This run uses the ASAP7 PDK with modified .lib files. The gates' delay, capacitance and power values were changed, so the results differ from those of the original ASAP7. The other PDK files (.lef, .gds, wire RC) are unchanged.

`src/rtl/serial_sub_if.sv`:
```
// Start/done handshake and operand/result bundle for the bit-serial subtractor.
// The master issues operations; the slave (serial_sub) returns the difference and flags.
interface serial_sub_if #(
    parameter int unsigned N = 8
);
    logic         start;
    logic [N-1:0] a;
    logic [N-1:0] b;
    logic         busy;
    logic         done;
    logic [N-1:0] resta;
    logic         prestamo;
    logic         desbordamiento;

    modport master (
        output start, a, b,
        input  busy, done, resta, prestamo, desbordamiento
    );

    modport slave (
        input  start, a, b,
        output busy, done, resta, prestamo, desbordamiento
    );
endinterface

```
`src/rtl/serial_sub.sv`:
```
// Bit-serial N-bit subtractor: a - b, one bit per clock LSB first, with a registered borrow.
// Result and flags are registered and change only on entry to DONE.
module serial_sub #(
    parameter int unsigned N = 8
) (
    input logic       clk,
    input logic       rst_n,
    serial_sub_if.slave bus
);
    localparam int unsigned CW = $clog2(N);

    typedef enum logic [1:0] {StIdle, StRun, StDone} state_t;

    state_t         r_state;
    state_t         w_state_nxt;
    logic           w_accept;
    logic [N-1:0]   r_sa;
    logic [N-1:0]   r_sb;
    logic [N-1:0]   r_res;
    logic           r_borrow;
    logic [CW-1:0]  r_count;
    logic           r_amsb;
    logic           r_bmsb;
    logic [N-1:0]   r_resta;
    logic           r_prestamo;
    logic           r_desb;
    logic           w_d;
    logic           w_borrow_nxt;
    logic           w_last;

    assign w_d          = r_sa[0] ^ r_sb[0] ^ r_borrow;
    assign w_borrow_nxt = (~r_sa[0] & r_sb[0]) | (~(r_sa[0] ^ r_sb[0]) & r_borrow);
    assign w_last       = (r_count == CW'(N - 1));

    always_comb begin
        w_state_nxt = r_state;
        w_accept    = 1'b0;
        unique case (r_state)
            StIdle: begin
                if (bus.start) begin
                    w_accept    = 1'b1;
                    w_state_nxt = StRun;
                end
            end
            StRun: begin
                if (w_last) begin
                    w_state_nxt = StDone;
                end
            end
            StDone: begin
                if (bus.start) begin
                    w_accept    = 1'b1;
                    w_state_nxt = StRun;
                end else begin
                    w_state_nxt = StIdle;
                end
            end
            default: w_state_nxt = StIdle;
        endcase
    end

    always_ff @(posedge clk or negedge rst_n) begin
        if (!rst_n) begin
            r_state <= StIdle;
        end else begin
            r_state <= w_state_nxt;
        end
    end

    always_ff @(posedge clk or negedge rst_n) begin
        if (!rst_n) begin
            r_sa       <= '0;
            r_sb       <= '0;
            r_res      <= '0;
            r_borrow   <= 1'b0;
            r_count    <= '0;
            r_amsb     <= 1'b0;
            r_bmsb     <= 1'b0;
            r_resta    <= '0;
            r_prestamo <= 1'b0;
            r_desb     <= 1'b0;
        end else if (w_accept) begin
            r_sa     <= bus.a;
            r_sb     <= bus.b;
            r_borrow <= 1'b0;
            r_count  <= '0;
            r_amsb   <= bus.a[N-1];
            r_bmsb   <= bus.b[N-1];
        end else if (r_state == StRun) begin
            r_sa     <= {1'b0, r_sa[N-1:1]};
            r_sb     <= {1'b0, r_sb[N-1:1]};
            r_res    <= {w_d, r_res[N-1:1]};
            r_borrow <= w_borrow_nxt;
            r_count  <= r_count + CW'(1);
            // Final bit: publish result; w_d is the result MSB.
            if (w_last) begin
                r_resta    <= {w_d, r_res[N-1:1]};
                r_prestamo <= w_borrow_nxt;
                r_desb     <= (r_amsb != r_bmsb) && (w_d != r_amsb);
            end
        end
    end

    assign bus.busy           = (r_state == StRun);
    assign bus.done           = (r_state == StDone);
    assign bus.resta          = r_resta;
    assign bus.prestamo       = r_prestamo;
    assign bus.desbordamiento = r_desb;
endmodule

```
`src/flat_wrapper.sv`:
```
// flat-port wrapper written by rule: the top's interface ports become plain ports
module serial_sub_flat 
#(
    parameter int unsigned N = 8
)
  (clk, rst_n, bus_start, bus_a, bus_b, bus_busy, bus_done, bus_resta, bus_prestamo, bus_desbordamiento);
  serial_sub_if #(.N(N)) bus_i ();
  input logic clk;
  input logic rst_n;
  input wire logic [$bits(bus_i.start)-1:0] bus_start;
  input wire logic [$bits(bus_i.a)-1:0] bus_a;
  input wire logic [$bits(bus_i.b)-1:0] bus_b;
  output wire logic [$bits(bus_i.busy)-1:0] bus_busy;
  output wire logic [$bits(bus_i.done)-1:0] bus_done;
  output wire logic [$bits(bus_i.resta)-1:0] bus_resta;
  output wire logic [$bits(bus_i.prestamo)-1:0] bus_prestamo;
  output wire logic [$bits(bus_i.desbordamiento)-1:0] bus_desbordamiento;
  assign bus_i.start = bus_start;
  assign bus_i.a = bus_a;
  assign bus_i.b = bus_b;
  assign bus_busy = bus_i.busy;
  assign bus_done = bus_i.done;
  assign bus_resta = bus_i.resta;
  assign bus_prestamo = bus_i.prestamo;
  assign bus_desbordamiento = bus_i.desbordamiento;
  serial_sub #(.N(N)) u_core (.clk(clk), .rst_n(rst_n), .bus(bus_i));
endmodule
```
`config.mk`:
```
export PLATFORM = asap7
export DESIGN_NAME = serial_sub_flat
export DESIGN_NICKNAME = d
export VERILOG_FILES = /design/src/rtl/serial_sub_if.sv /design/src/rtl/serial_sub.sv /design/src/flat_wrapper.sv
export SDC_FILE = /design/constraint.sdc
export NUM_CORES = 1
export LEC_CHECK = 0
export ABC_AREA = 0
export BUFFER_PORTS_ARGS = -buffer_cell BUFx2_ASAP7_75t_R
export CORE_UTILIZATION = 30
export CORNER = WC
export DETAILED_ROUTE_END_ITERATION = 10
export PLACE_DENSITY = 0.61
export RECOVER_POWER = 100
export SLEW_MARGIN = 5
export SYNTH_ARGS = -nofsm -noshare
export SYNTH_HDL_FRONTEND = slang
export SYNTH_SLANG_ARGS = --single-unit
export WC_NLDM_LIB_FILES = /design/modified/asap7sc7p5t_AO_RVT_SS_nldm_211120.lib /design/modified/asap7sc7p5t_INVBUF_RVT_SS_nldm_220122.lib /design/modified/asap7sc7p5t_OA_RVT_SS_nldm_211120.lib /design/modified/asap7sc7p5t_SIMPLE_RVT_SS_nldm_211120.lib /design/modified/asap7sc7p5t_SEQ_RVT_SS_nldm_220123.lib
```
`constraint.sdc`:
```
# times in ps, capacitances in fF
create_clock -name clk -period 510 [get_ports clk]
set_input_delay 25.5 -clock clk [delete_from_list [all_inputs] [get_ports clk]]
set_output_delay 25.5 -clock clk [all_outputs]
set_load 1 [all_outputs]
```
`asap7_excerpts/config.mk`:
```
# Some lines of asap7/config.mk
# A value set with ?= is a default, which the design's own settings replace.
export DONT_USE_CELLS          = *x1p*_ASAP7* *xp*_ASAP7*
export DONT_USE_CELLS          += SDF* ICG*
export MIN_ROUTING_LAYER       ?= M2
export MIN_CLK_ROUTING_LAYER   ?= M4
export MAX_ROUTING_LAYER       ?= M7
```
`asap7_excerpts/tech.lef`:
```
# Some lines of asap7/lef/asap7_tech_1x_201209.lef
LAYER M2
  TYPE ROUTING ;
  DIRECTION HORIZONTAL ;
  WIDTH 0.018 ;
  PITCH 0.045 0.036 ;
END M2
LAYER M3
  TYPE ROUTING ;
  DIRECTION VERTICAL ;
  PITCH 0.036 ;
  WIDTH 0.018 ;
END M3
LAYER M4
  TYPE ROUTING ;
  DIRECTION HORIZONTAL ;
  PITCH 0.048 ;
  WIDTH 0.024 ;
END M4
LAYER M5
  TYPE ROUTING ;
  DIRECTION VERTICAL ;
  PITCH 0.048 ;
  WIDTH 0.024 ;
END M5
LAYER M6
  TYPE ROUTING ;
  DIRECTION HORIZONTAL ;
  PITCH 0.064 ;
  WIDTH 0.032 ;
END M6
LAYER M7
  TYPE ROUTING ;
  DIRECTION VERTICAL ;
  PITCH 0.064 ;
  WIDTH 0.032 ;
  TYPE ROUTING ;
  DIRECTION VERTICAL ;
END M7
# Some lines of asap7/lef/asap7sc7p5t_28_R_1x_220121a.lef
SITE asap7sc7p5t
  CLASS CORE ;
  SIZE 0.054 BY 0.270 ;
END asap7sc7p5t
```
`asap7_excerpts/setRC.tcl`:
```
# Some lines of asap7/setRC.tcl
# kohm/um and fF/um, for estimates until the routed wires are extracted.
set_layer_rc -layer M2 -resistance 4.62311E-02 -capacitance 1.84542E-01
set_layer_rc -layer M3 -resistance 3.63251E-02 -capacitance 1.53955E-01
set_layer_rc -layer M4 -resistance 2.03083E-02 -capacitance 1.89434E-01
set_layer_rc -layer M5 -resistance 1.93005E-02 -capacitance 1.71593E-01
set_layer_rc -layer M6 -resistance 1.18619E-02 -capacitance 1.76146E-01
set_layer_rc -layer M7 -resistance 1.25311E-02 -capacitance 1.47030E-01
set_wire_rc -signal -resistance 3.23151E-02 -capacitance 1.73323E-01
set_wire_rc -clock -resistance 5.13971E-02 -capacitance 1.44549E-01
```
`asap7_excerpts/modified/cells.lib`:
```
/* modified .lib (not the original values) */
/* An excerpt, not the whole library; the values are the modified ones that the flow read. It holds,
   for a selection of cell families, the type with the most instances after synthesis of run 1. It
   also covers part of the worst setup path after layout of run 1. Delay tables are given for some
   arcs of that path, cut to the rows and columns near its slews and loads. Further tables are
   examples, with their first few index points only. All files have the units and conditions of the
   first. Everything else is left out. */
/* /design/modified/asap7sc7p5t_AO_RVT_SS_nldm_211120.lib (modified) */
library (asap7sc7p5t_AO_RVT_SS_nldm_211120) {
  delay_model : table_lookup;
  capacitive_load_unit (1,ff);
  leakage_power_unit : "1pW";
  time_unit : "1ps";
  voltage_unit : "1V";
  input_threshold_pct_fall : 50;
  input_threshold_pct_rise : 50;
  nom_voltage : 0.63;
  output_threshold_pct_fall : 50;
  output_threshold_pct_rise : 50;
  slew_lower_threshold_pct_fall : 10;
  slew_lower_threshold_pct_rise : 10;
  slew_upper_threshold_pct_fall : 90;
  slew_upper_threshold_pct_rise : 90;
  lu_table_template (delay_template_7x7_x1) {
    variable_1 : input_net_transition;
    variable_2 : total_output_net_capacitance;
  }
  cell (AO21x1_ASAP7_75t_R) {
    area : 0.08748;
    leakage_power () {
      value : 1069.03;
    }
    pin (Y) {
      direction : output;
      function : "(A1 * A2) + (B)";
      timing () {
        related_pin : "A1";
        timing_sense : positive_unate;
        timing_type : combinational;
        cell_rise (delay_template_7x7_x1) {
          index_1 ("5, 10");
          index_2 ("0.72, 1.44");
          values ( \
            "23.3039, 28.2628", \
            "24.4964, 29.4583" \
          );
        }
      }
    }
    pin (A1) {
      direction : input;
      capacitance : 0.550521;
      rise_capacitance : 0.550521;
      fall_capacitance : 0.542554;
    }
    pin (A2) {
      direction : input;
      capacitance : 0.56523;
      rise_capacitance : 0.564975;
      fall_capacitance : 0.56523;
    }
    pin (B) {
      direction : input;
      capacitance : 0.566181;
      rise_capacitance : 0.562115;
      fall_capacitance : 0.566181;
    }
  }
}
/* /design/modified/asap7sc7p5t_INVBUF_RVT_SS_nldm_220122.lib (modified) */
library (asap7sc7p5t_INVBUF_RVT_SS_nldm_211120) {
  lu_table_template (delay_template_7x7_x1) {
    variable_1 : input_net_transition;
    variable_2 : total_output_net_capacitance;
  }
  power_lut_template (power_template_7x7_x1) {
    variable_1 : input_transition_time;
    variable_2 : total_output_net_capacitance;
  }
  cell (BUFx2_ASAP7_75t_R) {
    area : 0.0729;
    pin (Y) {
      direction : output;
      function : "A";
      timing () {
        related_pin : "A";
        timing_sense : positive_unate;
        timing_type : combinational;
        cell_fall (delay_template_7x7_x1) {
          index_1 ("10, 20, 40, 80");
          index_2 ("1.44, 2.88, 5.76");
          values ( \
            "40.4922, 46.8847, 57.8016", \
            "45.4826, 51.8977, 62.7999", \
            "55.1851, 61.6108, 72.4697", \
            "70.4988, 77.3504, 88.6272" \
          );
        }
      }
    }
    pin (A) {
      direction : input;
      capacitance : 0.552085;
      rise_capacitance : 0.552085;
      fall_capacitance : 0.551949;
    }
  }
  cell (BUFx3_ASAP7_75t_R) {
    area : 0.08748;
    leakage_power () {
      value : 1272.98;
    }
    pin (Y) {
      direction : output;
      function : "A";
    }
    pin (A) {
      direction : input;
      capacitance : 0.640601;
      rise_capacitance : 0.640545;
      fall_capacitance : 0.640601;
    }
  }
  cell (BUFx4f_ASAP7_75t_R) {
    area : 0.11664;
    pin (Y) {
      direction : output;
      function : "A";
      timing () {
        related_pin : "A";
        timing_sense : positive_unate;
        timing_type : combinational;
        cell_fall (delay_template_7x7_x1) {
          index_1 ("80, 160");
          index_2 ("5.76, 11.52, 23.04");
          values ( \
            "74.2047, 85.3425, 105.464", \
            "93.8142, 105.683, 126.128" \
          );
        }
      }
    }
    pin (A) {
      direction : input;
      capacitance : 1.03399;
      rise_capacitance : 1.03399;
      fall_capacitance : 1.03312;
    }
  }
  cell (INVx1_ASAP7_75t_R) {
    area : 0.04374;
    leakage_power () {
      value : 325.293;
    }
    pin (Y) {
      direction : output;
      function : "!A";
      timing () {
        related_pin : "A";
        timing_sense : negative_unate;
        timing_type : combinational;
        cell_rise (delay_template_7x7_x1) {
          index_1 ("5, 10, 20");
          index_2 ("0.72, 1.44, 2.88");
          values ( \
            "10.4328, 15.3545, 25.0726", \
            "12.2908, 17.2464, 26.9757", \
            "15.9705, 21.0302, 30.7814" \
          );
        }
      }
      internal_power () {
        related_pin : "A";
        rise_power (power_template_7x7_x1) {
          index_1 ("5, 10, 20");
          index_2 ("0.72, 1.44, 2.88");
          values ( \
            "0.097796, 0.0993057, 0.100379", \
            "0.0950004, 0.0971522, 0.0984174", \
            "0.091797, 0.0932848, 0.0948702" \
          );
        }
      }
    }
    pin (A) {
      direction : input;
      capacitance : 0.54404;
      rise_capacitance : 0.54404;
      fall_capacitance : 0.543425;
    }
  }
}
/* /design/modified/asap7sc7p5t_OA_RVT_SS_nldm_211120.lib (modified) */
library (asap7sc7p5t_OA_RVT_SS_nldm_211120) {
  lu_table_template (delay_template_7x7_x1) {
    variable_1 : input_net_transition;
    variable_2 : total_output_net_capacitance;
  }
  cell (OA31x2_ASAP7_75t_R) {
    area : 0.2187;
    leakage_power () {
      value : 1287.98;
    }
    pin (Y) {
      direction : output;
      function : "(A1 * B1) + (A2 * B1) + (A3 * B1)";
      timing () {
        related_pin : "A1";
        timing_sense : positive_unate;
        timing_type : combinational;
        cell_rise (delay_template_7x7_x1) {
          index_1 ("5, 10");
          index_2 ("1.44, 2.88");
          values ( \
            "60.5242, 70.2161", \
            "62.7415, 72.4634" \
          );
        }
      }
    }
    pin (A1) {
      direction : input;
      capacitance : 0.7144;
      rise_capacitance : 0.705743;
      fall_capacitance : 0.7144;
    }
    pin (A2) {
      direction : input;
      capacitance : 0.718106;
      rise_capacitance : 0.711455;
      fall_capacitance : 0.718106;
    }
    pin (A3) {
      direction : input;
      capacitance : 0.873558;
      rise_capacitance : 0.873558;
      fall_capacitance : 0.870826;
    }
    pin (B1) {
      direction : input;
      capacitance : 0.405557;
      rise_capacitance : 0.405557;
      fall_capacitance : 0.400598;
    }
  }
}
/* /design/modified/asap7sc7p5t_SIMPLE_RVT_SS_nldm_211120.lib (modified) */
library (asap7sc7p5t_SIMPLE_RVT_SS_nldm_211120) {
  lu_table_template (delay_template_7x7_x1) {
    variable_1 : input_net_transition;
    variable_2 : total_output_net_capacitance;
  }
  power_lut_template (power_template_7x7_x1) {
    variable_1 : input_transition_time;
    variable_2 : total_output_net_capacitance;
  }
  cell (AND2x2_ASAP7_75t_R) {
    area : 0.08748;
    pin (Y) {
      direction : output;
      function : "(A * B)";
      timing () {
        related_pin : "A";
        timing_sense : positive_unate;
        timing_type : combinational;
        cell_fall (delay_template_7x7_x1) {
          index_1 ("40, 80, 160");
          index_2 ("1.44, 2.88, 5.76");
          values ( \
            "59.236, 65.8633, 77.134", \
            "76.2163, 83.1723, 94.6806", \
            "99.051, 106.687, 118.824" \
          );
        }
      }
    }
    pin (A) {
      direction : input;
      capacitance : 0.465396;
      rise_capacitance : 0.465396;
      fall_capacitance : 0.45464;
    }
    pin (B) {
      direction : input;
      capacitance : 0.510004;
      rise_capacitance : 0.509484;
      fall_capacitance : 0.510004;
    }
  }
  cell (AND3x1_ASAP7_75t_R) {
    area : 0.08748;
    leakage_power () {
      value : 1025.3;
    }
    pin (Y) {
      direction : output;
      function : "(A * B * C)";
      internal_power () {
        related_pin : "C";
        rise_power (power_template_7x7_x1) {
          index_1 ("5, 10, 20");
          index_2 ("0.72, 1.44");
          values ( \
            "0.0888481, 0.0921498", \
            "0.0867277, 0.089956", \
            "0.0837741, 0.086798" \
          );
        }
      }
    }
    pin (A) {
      direction : input;
      capacitance : 0.570615;
      rise_capacitance : 0.568928;
      fall_capacitance : 0.570615;
    }
    pin (B) {
      direction : input;
      capacitance : 0.531578;
      rise_capacitance : 0.531578;
      fall_capacitance : 0.522063;
    }
    pin (C) {
      direction : input;
      capacitance : 0.530757;
      rise_capacitance : 0.530757;
      fall_capacitance : 0.519403;
    }
  }
  cell (FAx1_ASAP7_75t_R) {
    area : 0.20412;
    leakage_power () {
      value : 1666.96;
    }
    pin (CON) {
      direction : output;
      function : "(!A * !B) + (!A * !CI) + (!B * !CI)";
      timing () {
        related_pin : "A";
        timing_sense : negative_unate;
        timing_type : combinational;
        cell_rise (delay_template_7x7_x1) {
          index_1 ("5, 10, 20");
          index_2 ("0.72, 1.44");
          values ( \
            "25.5412, 33.7121", \
            "27.0332, 35.229", \
            "29.6685, 37.8935" \
          );
        }
      }
    }
    pin (SN) {
      direction : output;
      function : "(A * B * !CI) + (A * !B * CI) + (!A * B * CI) + (!A * !B * !CI)";
    }
    pin (A) {
      direction : input;
      capacitance : 1.84956;
      rise_capacitance : 1.84956;
      fall_capacitance : 1.84593;
    }
    pin (B) {
      direction : input;
      capacitance : 2.02375;
      rise_capacitance : 2.02263;
      fall_capacitance : 2.02375;
    }
    pin (CI) {
      direction : input;
      capacitance : 1.53571;
      rise_capacitance : 1.53065;
      fall_capacitance : 1.53571;
    }
  }
  cell (NAND2x2_ASAP7_75t_R) {
    area : 0.1458;
    leakage_power () {
      value : 1795.02;
    }
    pin (Y) {
      direction : output;
      function : "(!A) + (!B)";
      timing () {
        related_pin : "A";
        timing_sense : negative_unate;
        timing_type : combinational;
        cell_rise (delay_template_7x7_x1) {
          index_1 ("5, 10, 20");
          index_2 ("1.44, 2.88");
          values ( \
            "16.7763, 22.1097", \
            "18.5643, 23.98", \
            "22.5761, 27.9366" \
          );
        }
      }
    }
    pin (A) {
      direction : input;
      capacitance : 1.4688;
      rise_capacitance : 1.4688;
      fall_capacitance : 1.41887;
    }
    pin (B) {
      direction : input;
      capacitance : 1.56698;
      rise_capacitance : 1.56698;
      fall_capacitance : 1.56508;
    }
  }
  cell (NOR3x1_ASAP7_75t_R) {
    area : 0.16038;
    leakage_power () {
      value : 1402.54;
    }
    pin (Y) {
      direction : output;
      function : "(!A * !B * !C)";
      timing () {
        related_pin : "A";
        timing_sense : negative_unate;
        timing_type : combinational;
        cell_rise (delay_template_7x7_x1) {
          index_1 ("5, 10, 20");
          index_2 ("0.72, 1.44");
          values ( \
            "12.7846, 17.2147", \
            "13.765, 18.2431", \
            "16.1576, 20.5115" \
          );
        }
      }
    }
    pin (A) {
      direction : input;
      capacitance : 1.40978;
      rise_capacitance : 1.40978;
      fall_capacitance : 1.40442;
    }
    pin (B) {
      direction : input;
      capacitance : 1.36657;
      rise_capacitance : 1.3256;
      fall_capacitance : 1.36657;
    }
    pin (C) {
      direction : input;
      capacitance : 1.31514;
      rise_capacitance : 1.26614;
      fall_capacitance : 1.31514;
    }
  }
  cell (OR3x1_ASAP7_75t_R) {
    area : 0.08748;
    leakage_power () {
      value : 781.131;
    }
    pin (Y) {
      direction : output;
      function : "(A) + (B) + (C)";
      timing () {
        related_pin : "A";
        timing_sense : positive_unate;
        timing_type : combinational;
        cell_rise (delay_template_7x7_x1) {
          index_1 ("5, 10, 20");
          index_2 ("0.72, 1.44, 2.88");
          values ( \
            "19.4433, 24.369, 33.8076", \
            "21.206, 26.1559, 35.639", \
            "24.7212, 29.6448, 39.0201" \
          );
        }
      }
    }
    pin (A) {
      direction : input;
      capacitance : 0.477786;
      rise_capacitance : 0.477786;
      fall_capacitance : 0.477142;
    }
    pin (B) {
      direction : input;
      capacitance : 0.444486;
      rise_capacitance : 0.438749;
      fall_capacitance : 0.444486;
    }
    pin (C) {
      direction : input;
      capacitance : 0.444939;
      rise_capacitance : 0.437166;
      fall_capacitance : 0.444939;
    }
  }
  cell (TIEHIx1_ASAP7_75t_R) {
    area : 0.04374;
    leakage_power () {
      value : 0.722253;
    }
    pin (H) {
      direction : output;
      function : "1";
    }
  }
}
/* /design/modified/asap7sc7p5t_SEQ_RVT_SS_nldm_220123.lib (modified) */
library (asap7sc7p5t_SEQ_RVT_SS_nldm_220123) {
  lu_table_template (delay_template_7x7) {
    variable_1 : input_net_transition;
    variable_2 : total_output_net_capacitance;
  }
  power_lut_template (passive_power_template_7x1) {
    variable_1 : input_transition_time;
  }
  cell (DFFASRHQNx1_ASAP7_75t_R) {
    area : 0.37908;
    leakage_power () {
      value : 2242.46;
    }
    pin (QN) {
      direction : output;
      function : "IQN";
      timing () {
        related_pin : "CLK";
        timing_sense : non_unate;
        timing_type : rising_edge;
        cell_fall (delay_template_7x7) {
          index_1 ("40, 80, 160");
          index_2 ("5.76, 11.52");
          values ( \
            "116.346, 144.156", \
            "125.759, 153.573", \
            "139.073, 166.903" \
          );
        }
      }
    }
    pin (CLK) {
      direction : input;
      capacitance : 0.412283;
      rise_capacitance : 0.412283;
      fall_capacitance : 0.411726;
      internal_power () {
        when : "(!D * !RESETN * !SETN * !QN)";
        rise_power (passive_power_template_7x1) {
          index_1 ("5, 10");
          values ( \
            "0.197409, 0.195947" \
          );
        }
      }
    }
    pin (D) {
      direction : input;
      capacitance : 0.50142;
      rise_capacitance : 0.50142;
      fall_capacitance : 0.495608;
    }
    pin (RESETN) {
      direction : input;
      capacitance : 0.668824;
      rise_capacitance : 0.668824;
      fall_capacitance : 0.666013;
    }
    pin (SETN) {
      direction : input;
      capacitance : 0.975089;
      rise_capacitance : 0.975089;
      fall_capacitance : 0.974605;
    }
    ff (IQN,IQNN) {
      clear : "!SETN";
      clocked_on : "CLK";
      next_state : "!D";
      preset : "!RESETN";
    }
  }
}
```
(results with the modified .lib)
After elaboration in Yosys (flattened, before gate mapping) --
Index checks and enable logic that the tools add are counted.
Storage, ports and cells: register bits after elaboration 42
Operators by class: $add $sub $neg 1, equal/unequal tests 7, mux-type cells 14, bitwise logic cells 8, reductions and logical operators 7
Operators with widths (number):
- $mux W8 | 4
- $mux W3 | 2
- $pmux W2 S3 | 1
- $mux W1 | 5
- $mux W2 | 2
- $reduce_and A2 Y1 | 2
- $add A3 B1 Y3 const B | 1
- $eq A3 B3 Y1 const B | 1
- $not A1 Y1 | 3
- $reduce_and A3 Y1 | 1
- $and A1 B1 Y1 | 2
- $eq A2 B1 Y1 const B | 1
- $eq A2 B2 Y1 const B | 1
- $logic_not A2 Y1 | 1
- $ne A1 B1 Y1 | 2
- $ne A2 B1 Y1 const B | 1
- $ne A2 B2 Y1 const B | 1
- $reduce_bool A2 Y1 | 1
- $reduce_or A2 Y1 | 1
- $xor A1 B1 Y1 | 2
- $logic_and A1 B1 Y1 | 1
- $or A1 B1 Y1 | 1

Depth between registers and ports, before layout --
Gate-level depths: netlist of run 1.
depth after elaboration 6, gate-level depth with buffers 5

Least setup slack after synthesis of run 1 --
No wires, ideal clock.
path type register -> register, start reg u_core.r_sb[0], end reg u_core.r_desb, in the netlist u_core.bus.desbordamiento, data arrival time 340.8 ps, required time 478.6 ps, setup slack 137.9 ps, stages on the path, launching flop included 5, path buffers 0, period minus slack after synthesis 372.1 ps, cells stage by stage DFFASRHQNx1 > INVx1 > FAx1 > AND3x1 > OA31x2
On the way: word-level cells in the longest chain between the ends 4
RTL lines:
- start, declared | line serial_sub.sv:18 | logic [N-1:0] r_sb;
- start signal, assigned | line serial_sub.sv:84 | r_sb <= bus.b;
- start signal, assigned | line serial_sub.sv:91 | r_sb <= {1'b0, r_sb[N-1:1]};
- $xor A1 B1 Y1 (2 in series) | line serial_sub.sv:31 | assign w_d = r_sa[0] ^ r_sb[0] ^ r_borrow;
- via u_core.w_d | line serial_sub.sv:27 | logic w_d;
- $ne A1 B1 Y1 | line serial_sub.sv:99 | r_desb <= (r_amsb != r_bmsb) && (w_d != r_amsb);
- $logic_and A1 B1 Y1 | line serial_sub.sv:99
- end signal, assigned | line serial_sub.sv:99
- end, declared | line serial_sub.sv:26 | logic r_desb;
The timed path passes the listed nets, and every way through them passes these cells. A chain may end at the register's enable or synchronous reset.

Worst setup path in the final report of run 1 --
start reg u_core.r_state[0], end out bus_done
On the way: word-level cells in the longest chain between the ends 1
RTL lines:
- start, declared | line serial_sub.sv:14 | state_t r_state;
- start signal, assigned | line serial_sub.sv:64 | r_state <= StIdle;
- start signal, assigned | line serial_sub.sv:66 | r_state <= w_state_nxt;
- $eq A2 B2 Y1 | line serial_sub.sv:105 | assign bus.done = (r_state == StDone);
- end, declared | line flat_wrapper.sv:14 | output wire logic [$bits(bus_i.done)-1:0] bus_done;
Every way passes these cells.

Use of the excerpt's cells after synthesis of run 1 --
Cells by type:
- DFFASRHQNx1 | number 41, total area 15.542 sq um
- INVx1 | number 36, total area 1.575 sq um
- AND3x1 | number 24, total area 2.100 sq um
- AO21x1 | number 18, total area 1.575 sq um
- OR3x1 | number 13, total area 1.137 sq um
- BUFx3 | number 7, total area 0.612 sq um
- BUFx2 | number 6, total area 0.437 sq um
- OA31x2 | number 3, total area 0.656 sq um
- NOR3x1 | number 2, total area 0.321 sq um
- NAND2x2 | number 2, total area 0.292 sq um
- AND2x2 | number 2, total area 0.175 sq um
- FAx1 | number 1, total area 0.204 sq um
- TIEHIx1 | number 1, total area 0.044 sq um
- types not in the excerpt (11) | number 49, total area 7.480 sq um
- all cells | number 205, total area 32.149 sq um

Cell delays on the worst setup path of the routed design of run 1 --
Extracted parasitics: loads include the wires, and delays are computed at the effective capacitance, not at the whole load.
Start of the path: path type register -> output, clock arrival at the launching flip-flop 116.0 ps
Arcs:
- DFFASRHQNx1 | arc CLK to QN, edge in and out rise to fall, wire delay to the input 0.0 ps, slew at the input 74.1 ps, fanout 5, load capacitance 6.96 fF, arc delay 129.8 ps, output arrival 245.8 ps
- BUFx4f | arc A to Y, edge in and out fall to fall, wire delay to the input 0.8 ps, slew at the input 86.3 ps, fanout 25, load capacitance 15.83 fF, arc delay 91.8 ps, output arrival 338.4 ps
- AND2x2 | arc A to Y, edge in and out fall to fall, wire delay to the input 6.2 ps, slew at the input 74.1 ps, fanout 1, load capacitance 0.61 fF, arc delay 69.7 ps, output arrival 414.3 ps
- BUFx2 | arc A to Y, edge in and out fall to fall, wire delay to the input 0.0 ps, slew at the input 21.7 ps, fanout 1, load capacitance 1.12 fF, arc delay 44.8 ps, output arrival 459.2 ps
End of the path: data arrival time 459.3 ps, required time 484.5 ps, setup slack 25.2 ps

(results with the modified .lib)
==> flow_metrics.tcl, run 1 <==
set metrics [dict create \
    ys_seq_area_frac 0.483 \
    vias_per_cell 5.87 \
    synthArstFlopShare 1.00 \
    vdd_ir_drop_max_mv 2.82 \
    worstPathArrival_ps 459 \
    ys_warn_count 1 \
    grt_use_total 0.0489 \
    r2r_setup_slack_ps 29 \
    final_layout_size_suffix_gt1_frac 0.344 \
    die_w_um 12.4 \
    rsz0062_at_grt "false" \
    power.density_nw_per_um2 9740 \
    critPathKind "reg2out" \
    multiInputGateArea_um2 13.3 \
    worstSetupStartpointType "flop" \
    gp_congestion 0.530 \
    worstMarginPinSlew_ps 185 \
    vias 2270 \
    fin_crit_sh 0.951 \
    hold_viol_final 0 \
    ys_seq_elements 41 \
    setup-violations-final 0 \
    clock_sinks 41 \
    p_leak_nw 191 \
    wl_m2_um 222 \
    critPathSlowestCell "DFFASRHQNx1" \
    dpl.hpwl_um 400 \
    die_y_um 12.4 \
    r2r_start "u_core.r_state[1]" \
    min_to "u_core.r_sb[7]" \
    fin_area_um2 40.8 \
    coreArea_um2 106 \
    maxCapViolations 0 \
    m3_length_um 289 \
    cts_made_buffers 5 \
    holdCritStartpoint "bus_b[7]" \
    htreeDepth 2 \
    layout_commonest_cell "BUFx2" \
    slew_violations 0 \
    grt_pass1_wl_um 972 \
    dp_slack_ps 32.8 \
    clock_skew_ps 14.0 \
    max_freq_ghz 2.06 \
    min_period_ps 485 \
    syn_area_um2 32.1 \
    synth_cell_types 24 \
    cts_root_buffer "BUFx2" \
    hp-class "in2reg" \
    layout_common_cells "BUFx2, DFFASRHQNx1, TIEHIx1, INVx1, AND3x1" \
    syn_to_final_growth_pct 27.0 \
    drcViolationCount 0 \
    p_total_mw 0.398 \
    avgSynthCellArea_um2 0.157 \
    num_antenna_cells 0 \
    wl_m4_um 43 \
    wire_per_inst_um 1.49 \
    min_path_cells 4 \
    ys.flop_type "DFFASRHQNx1" \
    reg2regPathDepth 3 \
    overflow 0 \
    critPathRequiredTime_ps 485 \
    clk_pin_slew_worst_paths_ps 74 \
    hold_ws_ps 15.8 \
    numPortBuffers 30 \
    wirelength_um 577 \
    die_area_um2 153 \
    worstPathMaxFanout 25 \
    slowest_delay_ps 130 \
    critical-path-top-delay-family "buffers and inverters" \
    rows 38 \
    postSynthCellCount 205 \
    place_area_um2 37.3 \
    start_util 0.304 \
    top_layer "M5" \
    io_pins 31 \
    maxSlewHeadroom 0.421 \
    grt_max_degree 38 \
    worstSkewPairLatency_ps 120 \
    worstReg2RegEnd "u_core.bus.desbordamiento" \
    outcome "finished, final reports clean" \
    dr.pass1.iters 3 \
    critPathBufInv 2 \
    nFillCells 518 \
    regArea_um2 15.5 \
    final.setup.tns_ps 0 \
    tritoncts "built" \
    path_cells "BUFx4f > AND2x2 > BUFx2" \
    drtIter0Drc 80 \
    clk_path_buf_depth 2 \
    postRouteAntennaNets 0 \
    grt_pass1_vias 2195 \
    setup_ws_ps 25.2 \
    layout.nets 330 \
    end_kind "primary output" \
]
## final cells by class
| class | count | share of cell area |
|---|---|---|
| Sequential cell | 41 | 0.381 |
| Tap cell | 76 | 0.0543 |
| Multi-Input combinational cell | 111 | 0.326 |
| Inverter | 37 | 0.0421 |
| Tie cell | 41 | 0.0439 |
| Timing Repair Buffer | 73 | 0.131 |
| Clock inverter | 1 | 0.00214 |
| Clock buffer | 7 | 0.0189 |
## worst min-delay path, stage by stage
cell    delay (ps)
BUFx2           32
BUFx2           39
AND3x1          38
AO21x1          29
## timing repair
item                                    in CTS  in global routing
setup buffers                                0                  2
hold buffers                                34                  1
pin swaps                                    0                  1
resized for setup                            2                  0
endpoints found under the setup margin       1                  2
hold endpoints to repair                    40                  1
## cell usage after synthesis, types with 2 or more instances
| cell | count | area share |
|---|---|---|
| AO32x1 | 2 | 0.0073 |
| BUFx2 | 6 | 0.014 |
| NOR2x1 | 2 | 0.0054 |
| INVx1 | 36 | 0.049 |
| AO21x1 | 18 | 0.049 |
| OR3x1 | 13 | 0.035 |
| AOI21x1 | 14 | 0.051 |
| AND4x1 | 9 | 0.029 |
| AND3x1 | 24 | 0.065 |
| DFFASRHQNx1 | 41 | 0.48 |
| AND2x2 | 2 | 0.0054 |
| OA31x2 | 3 | 0.020 |
| AO221x2 | 3 | 0.015 |
| AO31x2 | 14 | 0.10 |
| BUFx3 | 7 | 0.019 |
| NAND2x2 | 2 | 0.0091 |
| NOR3x1 | 2 | 0.010 |
## stage by stage
stage / std cells / util
final: 387 / 0.386
after global routing: 387 / 0.386
after CTS: 384 / 0.385
after detailed placement: 342 / 0.353
after global placement: 342 / 0.353
after floorplan: 245 / -
## metal layers
layer	global-route usage	vias up
M7	0	-
M3	0.0971	117
M1	-	869
M6	0	0
M4	0.0138	29
M5	0.0167	0
M2	0.112	1255
## registers in the layout, summed over array words and instances (netlist names)
| name | cells |
|---|---|
| u_core.r_state | 2 |
| u_core.r_borrow | 1 |
| u_core.bus.prestamo | 1 |
| u_core.r_sb | 8 |
| u_core.r_count | 3 |
| u_core.r_res | 7 |
| u_core.bus.desbordamiento | 1 |
| u_core.r_sa | 8 |
| u_core.r_bmsb | 1 |
| u_core.r_amsb | 1 |
| u_core.bus.resta | 8 |
## where the power goes
group	internal, mW	switching, mW	leakage [nW]
clock network	0.0197	0.0240	6.59
logic	0.103	0.103	128
registers	0.122	0.0266	57.0
total	0.244	0.154	191
## worst max-delay path by stage
stage                                  from                        end  slack, ps  depth (start not counted)
final                     u_core.r_state[0]                   bus_done         25                          3
after global routing      u_core.r_state[0]                   bus_done          3                          3
after CTS                 u_core.r_state[0]                   bus_busy          3                          4
after detailed placement  u_core.r_state[1]  u_core.bus.desbordamiento         33                          3
after global placement    u_core.r_state[1]  u_core.bus.desbordamiento         42                          3
after floorplan              u_core.r_sb[0]  u_core.bus.desbordamiento        138                          4
## cell families (layout without fill, tap and decap cells)
logic type               Yosys count  count (layout)  synth area share
AO/OA/AOI/OAI                     56              56             0.251
adder cells (fa/ha/maj)            1               1           0.00635
buffers and inverters             52             118            0.0989
flip-flops                        41              41             0.483
other                              1              41           0.00136
AND/OR/NAND/NOR                   54              54             0.159
(Power assumes the default switching activity.)
==> run 2, diff against run 1 <==
--- a/config.mk
+++ b/config.mk
@@ -10,6 +10,7 @@
 export CORE_UTILIZATION = 30
 export CORNER = WC
 export DETAILED_ROUTE_END_ITERATION = 10
+export MAX_ROUTING_LAYER = M5
 export PLACE_DENSITY = 0.61
 export RECOVER_POWER = 100
 export SLEW_MARGIN = 5
(results with the modified .lib)
==> run 2 against run 1 <==
Net effect: fmax shrank 2.5%; via count is 2.3% lower; setup slack got worse by 12 ps; critical endpoint is now bus_busy.
==> flow_metrics.tcl, run 2 (synthesized netlist as in run 1, its figures left out) <==
set metrics [dict create \
    path_cells "INVx8 > NAND2x2 > INVx1 > BUFx2" \
    critPathRequiredTime_ps 485 \
    setup-violations-final 0 \
    wirelength_um 572 \
    syn_to_final_growth_pct 26.2 \
    p_total_mw 0.389 \
    postRouteAntennaNets 0 \
    max_freq_ghz 2.01 \
    clock_sinks 41 \
    die_area_um2 153 \
    overflow 0 \
    drcViolationCount 0 \
    outcome "finished, final reports clean" \
    hp-class "in2reg" \
    rows 38 \
    vias 2217 \
    grt_use_total 0.0630 \
    worstPathMaxFanout 37 \
    htreeDepth 2 \
    clk_path_buf_depth 2 \
    num_antenna_cells 0 \
    regArea_um2 15.5 \
    cts_root_buffer "BUFx2" \
    layout_common_cells "BUFx2, DFFASRHQNx1, TIEHIx1, INVx1, AND3x1" \
    worstPathArrival_ps 471 \
    hold_ws_ps 12.2 \
    maxSlewHeadroom 0.391 \
    maxCapViolations 0 \
    fin_crit_sh 0.974 \
    power.density_nw_per_um2 9600 \
    fin_area_um2 40.6 \
    coreArea_um2 106 \
    grt_pass1_vias 2149 \
    wl_m4_um 36 \
    cts_made_buffers 5 \
    grt_pass1_wl_um 962 \
    final.setup.tns_ps 0 \
    critPathKind "reg2out" \
    worstSetupStartpointType "flop" \
    end_kind "primary output" \
    m3_length_um 283 \
    final_layout_size_suffix_gt1_frac 0.345 \
    p_leak_nw 189 \
    hold_viol_final 0 \
    critPathSlowestCell "DFFASRHQNx1" \
    wl_m2_um 225 \
    io_pins 31 \
    multiInputGateArea_um2 13.4 \
    worstMarginPinSlew_ps 195 \
    vias_per_cell 5.74 \
    start_util 0.304 \
    dpl.hpwl_um 403 \
    nFillCells 518 \
    min_period_ps 497 \
    slowest_delay_ps 127 \
    drtIter0Drc 46 \
    place_area_um2 37.3 \
    layout_commonest_cell "BUFx2" \
    dr.pass1.iters 3 \
    clk_pin_slew_worst_paths_ps 80 \
    slew_violations 0 \
    die_w_um 12.4 \
    grt_max_degree 38 \
    vdd_ir_drop_max_mv 3.10 \
    gp_congestion 0.550 \
    layout.nets 329 \
    tritoncts "built" \
    worstSkewPairLatency_ps 123 \
    wire_per_inst_um 1.48 \
    die_y_um 12.4 \
    rsz0062_at_grt "false" \
    clock_skew_ps 15.8 \
    layout.cells.non_filler 386 \
    numPortBuffers 30 \
    placedCellCount 342 \
]
[run 2: cell types whose count changed in the layout (fill, tap and decap cells not counted), sizes merged]
cell	before	now
INV	38	40
BUF	80	77
[run 2: cell type report]
cell class,count,share of cell area
clock buffer,5,0.00898
tie,41,0.0442
multi-input combinational,111,0.330
clock inverter,3,0.00647
tap,76,0.0546
timing repair buffer,72,0.130
sequential,41,0.383
inverter,37,0.0424
[run 2: metrics by stage]
| stage | utilization | setup WS (ps) |
|---|---|---|
| final | 0.383 | 13.0 |
| after global routing | 0.383 | 0.133 |
| after CTS | 0.382 | 5.20 |
| after detailed placement | 0.353 | 30.0 |
| after global placement | 0.353 | 42.0 |
| after floorplan | - | 138 |
[run 2: routing by layer]
layer | vias to the layer above | global-route usage | share of wire
M1 | 867 | - | -
M2 | 1223 | 0.110 | 0.39
M3 | 99 | 0.0967 | 0.49
M7 | - | - | 0
M4 | 28 | 0.0108 | 0.063
M6 | 0 | - | 0
M5 | 0 | 0.0189 | 0.047
[run 2: path summary, 6_finish.rpt]
path / from / endpoint / slack, ps / cells past startpoint
min reg2reg: u_core.bus.resta[0] / u_core.bus.resta[0] / 70 / 1
min in group asynchronous: rst_n / u_core.bus.resta[3] / 49 / 4
max in group asynchronous: rst_n / u_core.bus.resta[5] / 392 / 4
min: bus_b[7] / u_core.r_sb[7] / 12 / 4
max reg2reg: u_core.r_state[1] / u_core.bus.desbordamiento / 25 / 3
max: u_core.r_state[0] / bus_busy / 13 / 4
[run 2: repair_timing]
| action | CTS | global route |
|---|---|---|
| gates resized for setup | 2 | 0 |
| pin swaps | 0 | 0 |
| endpoints found under the setup margin | 1 | 2 |
| setup buffers | 0 | 1 |
| hold buffers | 34 | 1 |
| endpoints found under the hold margin | 40 | 1 |
[run 2: worst max-delay path, delay by kind of cell (launching register included)]
kind                   cells  cell delay, ps
buffers and inverters      3             139
DFF                        1             127
and+or+nand+nor            1              71
[run 2: where the power goes]
group / internal [mW] / switching [mW] / total [mW]
logic: 0.102 / 0.103 / 0.206
clock network: 0.00997 / 0.0255 / 0.0354
registers: 0.122 / 0.0267 / 0.148
==> run 3, diff against run 2 <==
--- a/config.mk
+++ b/config.mk
@@ -6,12 +6,13 @@
 export NUM_CORES = 1
 export LEC_CHECK = 0
 export ABC_AREA = 0
-export BUFFER_PORTS_ARGS = -buffer_cell BUFx2_ASAP7_75t_R
 export CORE_UTILIZATION = 30
 export CORNER = WC
 export DETAILED_ROUTE_END_ITERATION = 10
+export DONT_BUFFER_PORTS = 1
+export GPL_TIMING_DRIVEN = 0
 export MAX_ROUTING_LAYER = M5
-export PLACE_DENSITY = 0.61
+export PLACE_DENSITY = 0.58
 export RECOVER_POWER = 100
 export SLEW_MARGIN = 5
 export SYNTH_ARGS = -nofsm -noshare
(results with the modified .lib)
==> run 3 against run 2 <==
Net effect: the run now ends with max-slew violations unresolved; sequential power about the same; sequential share of layout area down 0.096 points; wire length up 11%; count of clock-buffer cells in the layout up 1; final cell count down 0.52%; largest power group unchanged; highest routed layer unchanged.
==> flow_metrics.tcl, run 3 (synthesized netlist as in run 1, its figures left out) <==
set metrics [dict create \
    vias_per_cell 5.91 \
    regArea_um2 15.5 \
    drtIter0Drc 78 \
    io_pins 31 \
    vdd_ir_drop_max_mv 2.51 \
    p_switching_mw 0.160 \
    start_util 0.304 \
    dr.pass1.iters 4 \
    dpl.hpwl_um 426 \
    grt_max_degree 42 \
    p_comb_frac 0.563 \
    cts_made_buffers 5 \
    globalRoutem2Util 0.118 \
    worstPathArrival_ps 547 \
    clk_pin_slew_worst_paths_ps 71 \
    worstPathMaxFanout 10 \
    cts_hold_buffers 54 \
    hold_viol_final 0 \
    htreeDepth 2 \
    worstSetupStartpointType "flop" \
    critPathRequiredTime_ps 604 \
    clk_path_buf_depth 2 \
    rsz0062_at_grt "false" \
    worstMarginPinSlew_ps 374 \
    wire_per_inst_um 1.65 \
    cts_root_buffer "BUFx2" \
    outcome "finished with violations" \
    postCtsSetupBuffers 0 \
    grt_pass1_wl_mm 1.06 \
    setup-violations-final 0 \
    grt_use_total 0.0709 \
    drcViolationCount 0 \
    vias 2268 \
    power.density_nw_per_um2 10100 \
    wirelength_um 634 \
    syn_to_final_growth_pct 26.5 \
    overflow 0 \
    layout_commonest_cell "BUFx2" \
    hp-class "in2reg" \
    multiInputGateArea_um2 13.4 \
    end_kind "flop" \
    swShare 0.387 \
    grt_pass1_vias 2282 \
    final_layout_size_suffix_gt1_frac 0.338 \
    die_y_um 12.4 \
    gp_congestion 0.547 \
    num_antenna_cells 0 \
    fin_crit_sh 0.888 \
    maxCapViolations 0 \
    worstSkewPairLatency_ps 116 \
    slew_violations 42 \
    use_m4 0.0138 \
    clock_skew_ps 10.7 \
    layout.nets 328 \
    min_period_ps 453 \
    die_area_um2 153 \
    internal_power_mw 0.253 \
    rows 38 \
    postRouteAntennaNets 0 \
    p_total_mw 0.413 \
    violations "max-slew violations" \
    pwr-share-clk 0.082 \
    coreArea_um2 106 \
    nFillCells 536 \
    numPortBuffers 0 \
    tritoncts "built" \
    final.setup.tns_ps 0 \
    p_leak_nw 197 \
    die_w_um 12.4 \
    critPathKind "reg2reg" \
    layout_common_cells "BUFx2, DFFASRHQNx1, TIEHIx1, INVx1, AND3x1" \
    maxSlewHeadroom -0.170 \
    sequentialPowerShare 0.355 \
    clock_sinks 41 \
    max_freq_ghz 2.21 \
    grt-busiest-layer "M2" \
    use_m3 0.111 \
]
run 3: changes by cell type in the layout (fill, tap and decap cells not counted), sizes merged:
cell,previous run,this run
INV,40,38
run 3: power by group through the flow:
stage,logic [mW],registers (mW),clock network (mW)
final,0.232,0.147,0.0340
after global routing,0.245,0.149,0.0375
after CTS,0.235,0.147,0.0347
after detailed placement,0.205,0.149,0
after global placement,0.203,0.148,0
after floorplan,0.185,0.146,0
run 3: final timing paths:
| check | cells after the start | slack [ps] | end | startpoint |
|---|---|---|---|---|
| setup / recovery | 6 | 57 | u_core.r_sb[5] | u_core.r_state[0] |
| hold / removal | 4 | 21 | u_core.r_bmsb | bus_start |
| setup reg to reg | 6 | 57 | u_core.r_sb[5] | u_core.r_state[0] |
| hold reg to reg | 1 | 70 | u_core.r_res[1] | u_core.r_res[1] |
| max in group asynchronous | 4 | 308 | u_core.bus.resta[7] | rst_n |
| min in group asynchronous | 4 | 115 | u_core.r_sb[5] | rst_n |
run 3: per-stage QoR:
stage	area [um^2]	hold slack, ps	std cells	utilization	setup WS, ps
after floorplan	33.9	1.49	245	-	138
after global placement	36.1	2.63	321	0.341	93.1
after detailed placement	36.1	2.74	321	0.341	92.1
after CTS	40.8	7.44	382	0.386	52.1
after global routing	40.7	9.05	384	0.384	31.1
final	40.7	20.9	384	0.384	57.3
run 3: final cells by class:
| type | count | area share |
|---|---|---|
| flip-flops and latches | 41 | 0.382 |
| multi-input cells | 111 | 0.329 |
| repair buffers | 56 | 0.101 |
| well taps | 76 | 0.0545 |
| tie cells | 41 | 0.0441 |
| inverters | 37 | 0.0423 |
| plain buffers | 15 | 0.0326 |
| clock buffers | 6 | 0.0133 |
| clock inverters | 1 | 0.00108 |
run 3: worst max-delay path: stages, from the launching register on:
cell         delay, ps
DFFASRHQNx1        110
BUFx12f             60
BUFx2               73
AND3x1              72
BUFx2               45
AO31x2              33
BUFx2               35
run 3: routing by layer:
| metal | wire (um) | up-vias |
|---|---|---|
| M1 | - | 864 |
| M2 | 245 | 1281 |
| M3 | 319 | 95 |
| M4 | 36 | 28 |
| M5 | 33 | 0 |
| M6 | 0 | 0 |
| M7 | 0 | - |
